$ cat src/rtl/booth_div.sv
// ============================================================================
// Module   : booth_div
// Purpose  : Sequential radix-2 non-restoring divider, one quotient bit per
//            cycle, valid/ready on both sides. Optional two's complement
//            operands when BOOTH_DIV_SIGNED_EN is defined.
// Revision : 1.0 - initial release
// ============================================================================
`default_nettype none

module booth_div #(
  parameter int WORD_LEN = 8
) (
  input  logic                i_clk,
  input  logic                i_arst_n,
  input  logic                i_valid,
  output logic                o_ready,
  input  logic [WORD_LEN-1:0] i_dividend,
  input  logic [WORD_LEN-1:0] i_divisor,
  output logic                o_valid,
  input  logic                i_ready,
  output logic [WORD_LEN-1:0] o_quotient,
  output logic [WORD_LEN-1:0] o_remainder,
  output logic                o_div_by_zero
);

  localparam int            C_CW   = $clog2(WORD_LEN);
  localparam logic [C_CW-1:0] C_LAST = C_CW'(WORD_LEN - 1);

  typedef enum logic [1:0] {
    S_IDLE = 2'd0,
    S_CALC = 2'd1,
    S_FIX  = 2'd2,
    S_DONE = 2'd3
  } state_t;

  state_t              r_state;
  logic [C_CW-1:0]     r_cnt;
  logic [WORD_LEN:0]   r_rem;
  logic [WORD_LEN-1:0] r_q;
  logic [WORD_LEN-1:0] r_dvs;
  logic                r_ready;
  logic                r_valid;
  logic [WORD_LEN-1:0] r_quotient;
  logic [WORD_LEN-1:0] r_remainder;
  logic                r_dbz;

  logic [WORD_LEN:0]   w_rem_sh;
  logic [WORD_LEN:0]   w_rem_nxt;
  logic [WORD_LEN-1:0] w_rem_fix;
  logic [WORD_LEN-1:0] w_dvd_mag;
  logic [WORD_LEN-1:0] w_dvs_mag;
  logic [WORD_LEN-1:0] w_q_fin;
  logic [WORD_LEN-1:0] w_r_fin;

  // Intermediate shifted remainder may exceed WORD_LEN+1 bits, but the
  // post add/subtract result always lies in [-D, D), so modular wrap is safe.
  assign w_rem_sh  = {r_rem[WORD_LEN-1:0], r_q[WORD_LEN-1]};
  assign w_rem_nxt = r_rem[WORD_LEN] ? (w_rem_sh + {1'b0, r_dvs})
                                     : (w_rem_sh - {1'b0, r_dvs});
  assign w_rem_fix = r_rem[WORD_LEN] ? (r_rem[WORD_LEN-1:0] + r_dvs)
                                     : r_rem[WORD_LEN-1:0];

`ifdef BOOTH_DIV_SIGNED_EN
  logic r_qneg;
  logic r_rneg;

  assign w_dvd_mag = i_dividend[WORD_LEN-1] ? (~i_dividend + 1'b1) : i_dividend;
  assign w_dvs_mag = i_divisor[WORD_LEN-1]  ? (~i_divisor + 1'b1)  : i_divisor;
  assign w_q_fin   = r_qneg ? (~r_q + 1'b1) : r_q;
  assign w_r_fin   = r_rneg ? (~w_rem_fix + 1'b1) : w_rem_fix;
`else
  assign w_dvd_mag = i_dividend;
  assign w_dvs_mag = i_divisor;
  assign w_q_fin   = r_q;
  assign w_r_fin   = w_rem_fix;
`endif

  always_ff @(posedge i_clk) begin
    if (!i_arst_n) begin
      r_state     <= S_IDLE;
      r_cnt       <= '0;
      r_rem       <= '0;
      r_q         <= '0;
      r_dvs       <= '0;
      r_ready     <= 1'b1;
      r_valid     <= 1'b0;
      r_quotient  <= '0;
      r_remainder <= '0;
      r_dbz       <= 1'b0;
`ifdef BOOTH_DIV_SIGNED_EN
      r_qneg      <= 1'b0;
      r_rneg      <= 1'b0;
`endif
    end else begin
      case (r_state)
        S_IDLE: begin
          if (i_valid) begin
            r_ready <= 1'b0;
            if (i_divisor == '0) begin
              r_quotient  <= '1;
              r_remainder <= i_dividend;
              r_dbz       <= 1'b1;
              r_state     <= S_DONE;
            end else begin
              r_rem   <= '0;
              r_q     <= w_dvd_mag;
              r_dvs   <= w_dvs_mag;
              r_cnt   <= '0;
              r_state <= S_CALC;
`ifdef BOOTH_DIV_SIGNED_EN
              r_qneg  <= i_dividend[WORD_LEN-1] ^ i_divisor[WORD_LEN-1];
              r_rneg  <= i_dividend[WORD_LEN-1];
`endif
            end
          end
        end
        S_CALC: begin
          r_rem <= w_rem_nxt;
          r_q   <= {r_q[WORD_LEN-2:0], ~w_rem_nxt[WORD_LEN]};
          r_cnt <= r_cnt + 1'b1;
          if (r_cnt == C_LAST) begin
            r_state <= S_FIX;
          end
        end
        S_FIX: begin
          r_quotient  <= w_q_fin;
          r_remainder <= w_r_fin;
          r_dbz       <= 1'b0;
          r_state     <= S_DONE;
        end
        S_DONE: begin
          // Results are already stable on entry; valid follows one edge later.
          if (!r_valid) begin
            r_valid <= 1'b1;
          end else if (i_ready) begin
            r_valid <= 1'b0;
            r_ready <= 1'b1;
            r_state <= S_IDLE;
          end
        end
        default: begin
          r_state <= S_IDLE;
        end
      endcase
    end
  end

  assign o_ready       = r_ready;
  assign o_valid       = r_valid;
  assign o_quotient    = r_quotient;
  assign o_remainder   = r_remainder;
  assign o_div_by_zero = r_dbz;

endmodule

`default_nettype wire
$ cat config.mk
export PLATFORM = ihp-sg13g2
export DESIGN_NAME = booth_div
export DESIGN_NICKNAME = d
export VERILOG_FILES = /design/src/rtl/booth_div.sv
export SDC_FILE = /design/constraint.sdc
export NUM_CORES = 1
export LEC_CHECK = 0
export BUFFER_PORTS_ARGS = -buffer_cell sg13g2_buf_2
export CAP_MARGIN = 20
export CORE_ASPECT_RATIO = 0.6
export CORE_UTILIZATION = 30
export DETAILED_ROUTE_END_ITERATION = 10
export PLACE_DENSITY = 0.42
export SETUP_SLACK_MARGIN = 0.3
export SLEW_MARGIN = 5
export SYNTH_ARGS = -nofsm -noshare
export SYNTH_HDL_FRONTEND = slang
export SYNTH_SLANG_ARGS = --single-unit
$ cat constraint.sdc
create_clock -name i_clk -period 4.93 [get_ports i_clk]
set_input_delay 0.493 -clock i_clk [delete_from_list [all_inputs] [get_ports i_clk]]
set_output_delay 0.493 -clock i_clk [all_outputs]
set_load 0.02 [all_outputs]
==> out/summary.txt, run 1 <==
Vias per cell - 5.88
Post-synth top flop - dfrbpq_1
DR WL/cell - 25.9 um
Max Buffers Root-to-Sink - 2
Power per Cell Area - 159 nW/um2
HPWL Detailed - 11100 um
DRC Markers - 0
Hold/Removal Path Class - register to register
Setup violators final - 0
Max Clk Rate - 446 MHz
Post-synthesis sequential area ratio - 0.389
Mean post-synth cell area - 13.9 um2
Hold Vio Cnt, Final - 0
First-pass GRT wire length - 21800 um
Power Total - 1.10 mW
WP buf/inv - 2
Crit share post-route - 0.455
Final min period - 2.24 ns
Slowest cell on the critical path - nand4_1
Total track usage - 0.0600
Root buffer cell - buf_8
Placer Congestion - 0.476
Pre-CTS worst setup slack - 2.71 ns
Crit start category - register
Slowest stage delay, CP - 0.28 ns
Cts hold-fix bufs - 0
Share of cells above drive strength 1 - 0.0967
Layout Nets - 553
Core Rows - 29
Clk Latency, worst-skew pair - 0.18 ns
Inst Count DP - 522
ANT nets after route - 0
Vias in the first global route - 3305
Leading cell type in the layout, fill and taps excluded - nand2_1
DR top layer - Metal5
Die Y - 146 um
Inserted Clock Buffers - 9
Max cap viols - 0
Peak supply drop - 3.01 mV
Setup WS post-layout - 2.69 ns
Setup TNS - 0 ns
Clock Sinks - 49
Metal2 WL - 6100 um
Yosys warns - 1
Overflow after GRT - 0
Final setup skew - 0.00614 ns
CP Class - register to register
Unrepaired setup endpoints after global routing - false
Area Overhead vs Synth - 12.5%
Core area - 20300 um2
Yosys reg bits - 49
Post-CTS setup buffers - 0
Netlist Area Pre-Place - 6170 um2
Post-synthesis cell type count - 33
CTS tree - done
Die ar. - 32200 um2
Metal3 WL - 7720 um
Final std cells w/o fill - 538
DR vias - 3162
Layout filler cell count - 1402
Initial DRC count - 184
N_diodes - 0
# IOs - 39
Metal4 WL post-DR - 123 um
PostCTS Resize Cnt - 0
H-Tree Depth - 3
Clock Pin Slew Worst Setup and Hold Paths - 0.04 ns
Syn Inst Count - 443
Slew margin rel. - 0.811
Commonest non-fill, non-tap cells in the layout - nand2_1 (52), a21oi_1 (51), dfrbpq_1 (49), tiehi (49), nor2_1 (42)
Req. time, crit path - 5.00 ns
Die X - 220 um
Number of I/O port buffers - 38
Status - completed
Max-fanout violation count - 0
CP cell instances - buf_1 -> xnor2_1 -> nand3_1 -> nand4_1 -> nand4_1 -> a221oi_1 -> buf_1 -> a21oi_1 -> or4_1 -> nor4_2 -> nand2b_1
Pins Over Slew Limit - 0
Effective utilization at floorplan - 0.305
CP Max Fanout - 8
First-pass DRT Iterations - 4
Kind of end point of the critical path - register
Pleak - 845 nW
Tapcell Cnt - 0
CP arrival - 2.31 ns
Total Wirelength - 13900 um
Tightest Pin Transition - 0.473 ns
Largest net degree at the start of global routing - 9
Initial antenna violation count - 0
Delay-heaviest family, CP - simple AND/OR/NAND/NOR gates
==> final timing paths <==
kind                 start       endpoint  slack (ns)  cells after the start
min reg2reg  o_quotient[3]  o_quotient[3]        0.28                      2
min          o_quotient[3]  o_quotient[3]        0.28                      2
max               r_dvs[1]       r_rem[8]        2.69                     11
max reg2reg       r_dvs[1]       r_rem[8]        2.69                     11
==> Yosys cell counts (5+ instances only) <==
library cell	n	area share
nand4_1	7	0.012
a22oi_1	16	0.028
and3_1	5	0.010
xor2_1	6	0.014
nand3_1	15	0.022
o21ai_1	35	0.051
nor3_1	12	0.018
nor2_1	42	0.049
or2_1	6	0.0088
inv_1	24	0.021
xnor2_1	25	0.059
nand2b_1	9	0.013
nand2_1	52	0.061
dfrbpq_1	49	0.39
buf_1	25	0.029
a221oi_1	6	0.014
a21oi_1	51	0.075
and2_1	17	0.025
==> power by group <==
group,switching (mW),internal (mW)
Clock,0.116,0.139
Sequential,0.0232,0.580
Combinational,0.152,0.0930
Total,0.292,0.812
==> registers in the layout (all words and copies together), names as in the netlist <==
name and flops:
r_rem 9, o_quotient 8, o_remainder 8, r_dvs 8, r_q 8, r_cnt 3, r_state 2, o_div_by_zero 1
o_ready 1, o_valid 1
==> through the flow <==
stage           util  hold WS, ns  cell area, um2
2_1_floorplan      -        0.289            6520
3_3_place_gp   0.330        0.281            6690
3_5_place_dp   0.330        0.279            6690
4_1_cts        0.343        0.290            6940
5_1_grt        0.343        0.312            6940
6_report       0.343        0.285            6940
==> layout make-up <==
type / instances / area [um2] / area share
Inverter: 24 / 131 / 0.0188
Clock buffer: 9 / 212 / 0.0306
Timing Repair Buffer: 68 / 562 / 0.0810
Multi-Input combinational cell: 332 / 3240 / 0.467
Sequential cell: 49 / 2400 / 0.346
Tie cell: 49 / 356 / 0.0512
Clock inverter: 7 / 38.1 / 0.00549
==> worst min-delay path, delay by kind of cell, from the launching register on <==
| family | cells | cell delay (ns) |
|---|---|---|
| DFF | 1 | 0.18 |
| AOI/OAI and AO/OA | 1 | 0.05 |
| buffers and inverters | 1 | 0.03 |
==> logic make-up after synthesis <==
group / after synthesis / share of synthesized area
xor+xnor: 31 / 0.0729
compound gates: 112 / 0.177
simple gates: 187 / 0.269
buf+inv: 61 / 0.0847
mux: 2 / 0.00588
other cells: 1 / 0.00118
flops: 49 / 0.389
==> layer usage <==
| metal | vias up | GRT usage |
|---|---|---|
| Metal5 | - | 0 |
| Metal4 | 3 | 0 |
| Metal3 | 37 | 0.118 |
| Metal1 | 1677 | - |
| Metal2 | 1445 | 0.121 |
(Power assumes the default switching activity.)
==> run 2: changes to the inputs <==
--- a/config.mk
+++ b/config.mk
@@ -10,7 +10,7 @@
 export CORE_ASPECT_RATIO = 0.6
 export CORE_UTILIZATION = 30
 export DETAILED_ROUTE_END_ITERATION = 10
-export PLACE_DENSITY = 0.42
+export PLACE_DENSITY = 0.44
 export SETUP_SLACK_MARGIN = 0.3
 export SLEW_MARGIN = 5
 export SYNTH_ARGS = -nofsm -noshare
==> constraint.sdc (replaced) <==
create_clock -name i_clk -period 1.8 [get_ports i_clk]
set_input_delay 0.18 -clock i_clk [delete_from_list [all_inputs] [get_ports i_clk]]
set_output_delay 0.18 -clock i_clk [all_outputs]
set_load 0.02 [all_outputs]
==> run 2 against run 1 <==
The run now ends with negative setup slack unresolved. Critical path depth up 2. Worst hold slack lost 0.097 ns. Sequential power rose to 2.7 times the previous value. Design area grew 9.3%. Largest cell class unchanged.
==> out/summary.txt, run 2 (synthesized netlist as in run 1, its figures left out) <==
Setup WS post-layout - -0.0710 ns
Placed Instance Area - 7050 um2
Final std cells w/o fill - 605
Die Y - 146 um
Unrepaired setup endpoints after global routing - true
Layout Nets - 620
Effective utilization at floorplan - 0.305
Hold Vio Cnt, Final - 0
Setup violators final - 4
Req. time, crit path - 1.85 ns
Die ar. - 32200 um2
Initial DRC count - 219
Power per Cell Area - 414 nW/um2
Number of I/O port buffers - 38
DR vias - 3396
Worst reg2reg path endpoint - r_rem[7]
Inst Count DP - 563
Core area - 20300 um2
CP Depth - 13
Clock Pin Slew Worst Setup and Hold Paths - 0.03 ns
Max Buffers Root-to-Sink - 2
Commonest non-fill, non-tap cells in the layout - buf_1 (82), nand2_1 (51), tiehi (49)
Slowest cell on the critical path - mux2_1
Root buffer cell - buf_8
Hold Path Depth - 3
# IOs - 39
Vias in the first global route - 3482
Final min period - 1.87 ns
Largest net degree at the start of global routing - 9
Kind of end point of the critical path - register
Metal3 WL - 8010 um
Max cap viols - 0
Length in cells of the worst reg-to-reg path - 13
Tapcell Cnt - 0
Leading cell type in the layout, fill and taps excluded - buf_1
Crit share post-route - 1.04
Tightest Pin Transition - 0.434 ns
Die X - 220 um
Total Wirelength - 15000 um
Hold EP - r_dvs[6]
Inserted Clock Buffers - 9
DR WL/cell - 24.8 um
Pins Over Slew Limit - 0
Slowest stage delay, CP - 0.21 ns
Failing checks - negative setup slack
Metal2 WL - 6610 um
WP buf/inv - 4
Max-fanout violation count - 0
CP Class - register to register
Final Cell Area - 7590 um2
Delay-heaviest family, CP - simple AND/OR/NAND/NOR gates
Metal4 WL post-DR - 337 um
Clk Latency, worst-skew pair - 0.18 ns
Clock Sinks - 49
Pleak - 811 nW
Core Rows - 29
CP Max Fanout - 8
Total track usage - 0.0640
ANT nets after route - 0
CP arrival - 1.92 ns
Initial antenna violation count - 0
Placer Congestion - 0.464
Hold/Removal Path Class - primary input to register
CTS tree - done
Overflow after GRT - 0
First-pass GRT wire length - 23400 um
Status - finished, violations left
Layout filler cell count - 1361
Crit start category - register
Share of cells above drive strength 1 - 0.134
Final setup skew - 0.00354 ns
Max reg flops - 9
Slew margin rel. - 0.827
HP Start - i_divisor[6]
Worst r2r src - r_dvs[1]
First-pass DRT Iterations - 4
Top reg by flops - r_rem
CP cell instances - buf_8 -> buf_16 -> xnor2_1 -> nand3_1 -> nand4_1 -> nand4_1 -> a221oi_1 -> buf_2 -> buf_1 -> nand3_1 -> o21ai_1 -> mux2_1 -> a21oi_2
H-Tree Depth - 3
Vias per cell - 5.61
Peak supply drop - 4.08 mV
HPWL Detailed - 11900 um
N_diodes - 0
R2R Setup Slk - -0.07 ns
Max Clk Rate - 534 MHz
Cts hold-fix bufs - 0
Area Overhead vs Synth - 23.0%
DRC Markers - 0
[run 2: cell count changes in the layout (fill, tap and decap cells not counted), sizes merged]
| cell | before | now |
|---|---|---|
| buf | 77 | 144 |
[run 2: layer usage]
metal / track usage / part of all wire
Metal5: 0 / 0.0012
Metal4: 0 / 0.022
Metal3: 0.125 / 0.53
Metal2: 0.131 / 0.44
[run 2: worst max path at each step]
| stage | from | to |
|---|---|---|
| after global placement | r_rem[8] | r_rem[8] |
| after CTS | r_dvs[1] | r_rem[7] |
| after floorplan | r_dvs[1] | r_rem[8] |
| after detailed placement | r_dvs[1] | r_rem[8] |
| final | r_dvs[1] | r_rem[7] |
| after global routing | r_dvs[1] | r_rem[8] |
[run 2: timing repair]
action                     CTS  global route
setup endpoints to repair   11            12
pin swaps                   15             6
setup buffers               23             3
gates cloned                 0             0
resized for setup            8             9
[run 2: report_power, final]
group	total [mW]	switching, mW	internal, mW
clock	0.689	0.308	0.380
sequential	1.65	0.0586	1.59
combinational	0.800	0.469	0.332
[run 2: worst reg2reg max path, stage by stage, from the launching register on]
cell and delay [ns]:
dfrbpq_2 0.20, buf_8 0.08, buf_16 0.07, xnor2_1 0.08, nand3_1 0.15, nand4_1 0.11
nand4_1 0.19, a221oi_1 0.19, buf_2 0.16, buf_1 0.10, nand3_1 0.07, o21ai_1 0.09
mux2_1 0.21, a21oi_2 0.06
[run 2: cell type report]
class	count	area [um2]	share of cell area
multi-input cells	332	3290	0.434
clock inverters	7	38.1	0.00502
clock buffers	9	212	0.0280
tie cells	49	356	0.0469
repair buffers	135	1150	0.152
inverters	24	131	0.0172
flip-flops and latches	49	2410	0.317
[run 2: per-stage QoR]
| step | util | setup slack [ns] | hold WS, ns | TNS (ns) | power, mW |
|---|---|---|---|---|---|
| 3_5_place_dp | 0.348 | -0.166 | 0.282 | -0.759 | 2.41 |
| 3_3_place_gp | 0.348 | -0.0420 | 0.280 | -0.0587 | 2.42 |
| 2_1_floorplan | - | 0.186 | 0.286 | 0 | 2.19 |
| 5_1_grt | 0.375 | -0.232 | 0.176 | -1.43 | 3.31 |
| 4_1_cts | 0.371 | -0.0261 | 0.176 | -0.0597 | 3.14 |
| 6_report | 0.375 | -0.0710 | 0.188 | -0.266 | 3.14 |
==> run 3: changes to the inputs <==
--- a/config.mk
+++ b/config.mk
@@ -10,7 +10,7 @@
 export CORE_ASPECT_RATIO = 0.6
 export CORE_UTILIZATION = 30
 export DETAILED_ROUTE_END_ITERATION = 10
-export PLACE_DENSITY = 0.44
+export PLACE_DENSITY = 0.42
 export SETUP_SLACK_MARGIN = 0.3
 export SLEW_MARGIN = 5
 export SYNTH_ARGS = -nofsm -noshare
==> constraint.sdc (replaced) <==
create_clock -name i_clk -period 2.3 [get_ports i_clk]
set_input_delay 0.23 -clock i_clk [delete_from_list [all_inputs] [get_ports i_clk]]
set_output_delay 0.23 -clock i_clk [all_outputs]
set_load 0.02 [all_outputs]
==> run 3 against run 2 <==
Critical path type unchanged. Wire length decreased by 5.6%. Total power decreased by 23%. Register-to-register slack improved by 0.44 ns. Utilization decreased by 1.7 points. The flow now finishes without violations.
==> out/summary.txt, run 3 (synthesized netlist as in run 1, its figures left out) <==
Status - completed
First-pass DRT Iterations - 4
HPWL Detailed - 11300 um
N_diodes - 0
Max Clk Rate - 519 MHz
Vias in the first global route - 3353
Metal2 WL - 6250 um
Req. time, crit path - 2.35 ns
Share of cells above drive strength 1 - 0.131
Initial antenna violation count - 0
Die X - 220 um
Vias per cell - 5.81
# IOs - 39
Worst r2r src - r_dvs[0]
Pleak - 836 nW
Crit share post-route - 0.838
Slowest cell on the critical path - dfrbpq_2
Top reg by flops - r_rem
Core Rows - 29
Clock Pin Slew Worst Setup and Hold Paths - 0.03 ns
Area of the multi-input gates - 3270 um2
CP Max Fanout - 6
Fin util - 0.357
ANT nets after route - 0
Area Overhead vs Synth - 17.3%
WP buf/inv - 6
Overflow after GRT - 0
Max Buffers Root-to-Sink - 2
Unrepaired setup endpoints after global routing - true
Die Y - 146 um
Pre-CTS worst setup slack - 0.203 ns
Setup TNS - 0 ns
CP Depth - 15
Layout filler cell count - 1354
Final setup skew - 0.00567 ns
Power Total - 2.42 mW
Max-fanout violation count - 0
Hold Vio Cnt, Final - 0
Worst path most repeated cell - buf_2
Register area - 2410 um2
Final std cells w/o fill - 566
Placer Congestion - 0.448
DR top layer - Metal4
Max reg flops - 9
Delay-heaviest family, CP - buffers and inverters
Metal3 WL - 7700 um
Final min period - 1.93 ns
Initial DRC count - 144
Setup WS post-layout - 0.372 ns
Length in cells of the worst reg-to-reg path - 15
Commonest non-fill, non-tap cells in the layout - nand2_1 (52), a21oi_1 (50), tiehi (49)
Cts hold-fix bufs - 0
Pins Over Slew Limit - 0
Total track usage - 0.0595
Inserted Clock Buffers - 9
Clk Latency, worst-skew pair - 0.18 ns
H-Tree Depth - 3
Slowest stage delay, CP - 0.20 ns
Setup violators final - 0
R2R Setup Slk - 0.37 ns
Largest net degree at the start of global routing - 9
Total Wirelength - 14100 um
Slew margin rel. - 0.834
Metal4 WL post-DR - 190 um
Clock Sinks - 49
Core area - 20300 um2
Leading cell type in the layout, fill and taps excluded - nand2_1
Root buffer cell - buf_8
CP cell instances - buf_8 -> nor4_2 -> buf_2 -> and4_1 -> nor4_2 -> buf_2 -> and3_1 -> a221oi_1 -> buf_2 -> buf_1 -> buf_1 -> nand3_1 -> o21ai_1 -> mux2_1 -> a21oi_1
Tightest Pin Transition - 0.416 ns
First-pass GRT wire length - 21800 um
Kind of end point of the critical path - register
Worst setup endpoint - r_rem[7]
Number of I/O port buffers - 38
CP arrival - 1.98 ns
CTS tree - done
Inst Count DP - 528
DR WL/cell - 25.0 um
Die ar. - 32200 um2
Hold/Removal Path Class - primary input to register
Crit start category - register
CP Class - register to register
Worst reg2reg path endpoint - r_rem[7]
Power per Cell Area - 335 nW/um2
Max cap viols - 0
Tapcell Cnt - 0
Layout Nets - 581
Effective utilization at floorplan - 0.305
DRC Markers - 0
DR vias - 3287
Setup crit start - r_dvs[0]
Peak supply drop - 3.30 mV
==> run 3: cell count changes in the layout (fill, tap and decap cells not counted), sizes merged <==
cell	before	now
buf	144	105
==> run 3: worst register-to-register path, stage delays in order, from the launching register on <==
cell,delay [ns]
dfrbpq_2,0.20
buf_8,0.09
nor4_2,0.14
buf_2,0.13
and4_1,0.18
nor4_2,0.05
buf_2,0.09
and3_1,0.08
a221oi_1,0.16
buf_2,0.13
buf_1,0.08
buf_1,0.07
nand3_1,0.07
o21ai_1,0.08
mux2_1,0.19
a21oi_1,0.08
==> run 3: repair_timing <==
action                     4_1_cts  5_1_grt
setup buffers                    8       14
pin swaps                        4       13
cloned                           0        0
setup endpoints to repair        4        5
gates resized for setup          3       16
==> run 3: per-layer routing <==
| layer | track usage | vias to the layer above |
|---|---|---|
| Metal2 | 0.119 | 1504 |
| Metal3 | 0.118 | 47 |
| Metal1 | - | 1736 |
| Metal5 | 0 | - |
| Metal4 | 0 | 0 |
==> run 3: layout make-up <==
type,count,area share
clock buffer,9,0.0293
clock inverter,7,0.00526
inverter,24,0.0180
multi-input combinational,332,0.451
sequential,49,0.333
tie,49,0.0491
timing repair buffer,96,0.114
==> run 3: through the flow <==
stage                     hold slack [ns]  instance area [um2]
after floorplan                     0.289                 6520
after global placement              0.280                 6750
after detailed placement            0.280                 6750
after CTS                           0.225                 7080
after global routing                0.225                 7240
final                               0.243                 7240
==> run 3: power by group <==
group	switching [mW]	internal [mW]	total, mW
clock network	0.242	0.298	0.541
registers	0.0491	1.25	1.29
logic	0.344	0.243	0.587
==> run 3: worst min-delay path by stage <==
stage	startpoint	endpoint	cells after the start
floorplan	r_cnt[2]	r_cnt[2]	2
global placement	o_quotient[1]	o_quotient[1]	2
detailed placement	o_quotient[2]	o_quotient[2]	2
CTS	i_divisor[0]	r_dvs[0]	3
global route	i_divisor[0]	r_dvs[0]	3
finish	i_divisor[0]	r_dvs[0]	3
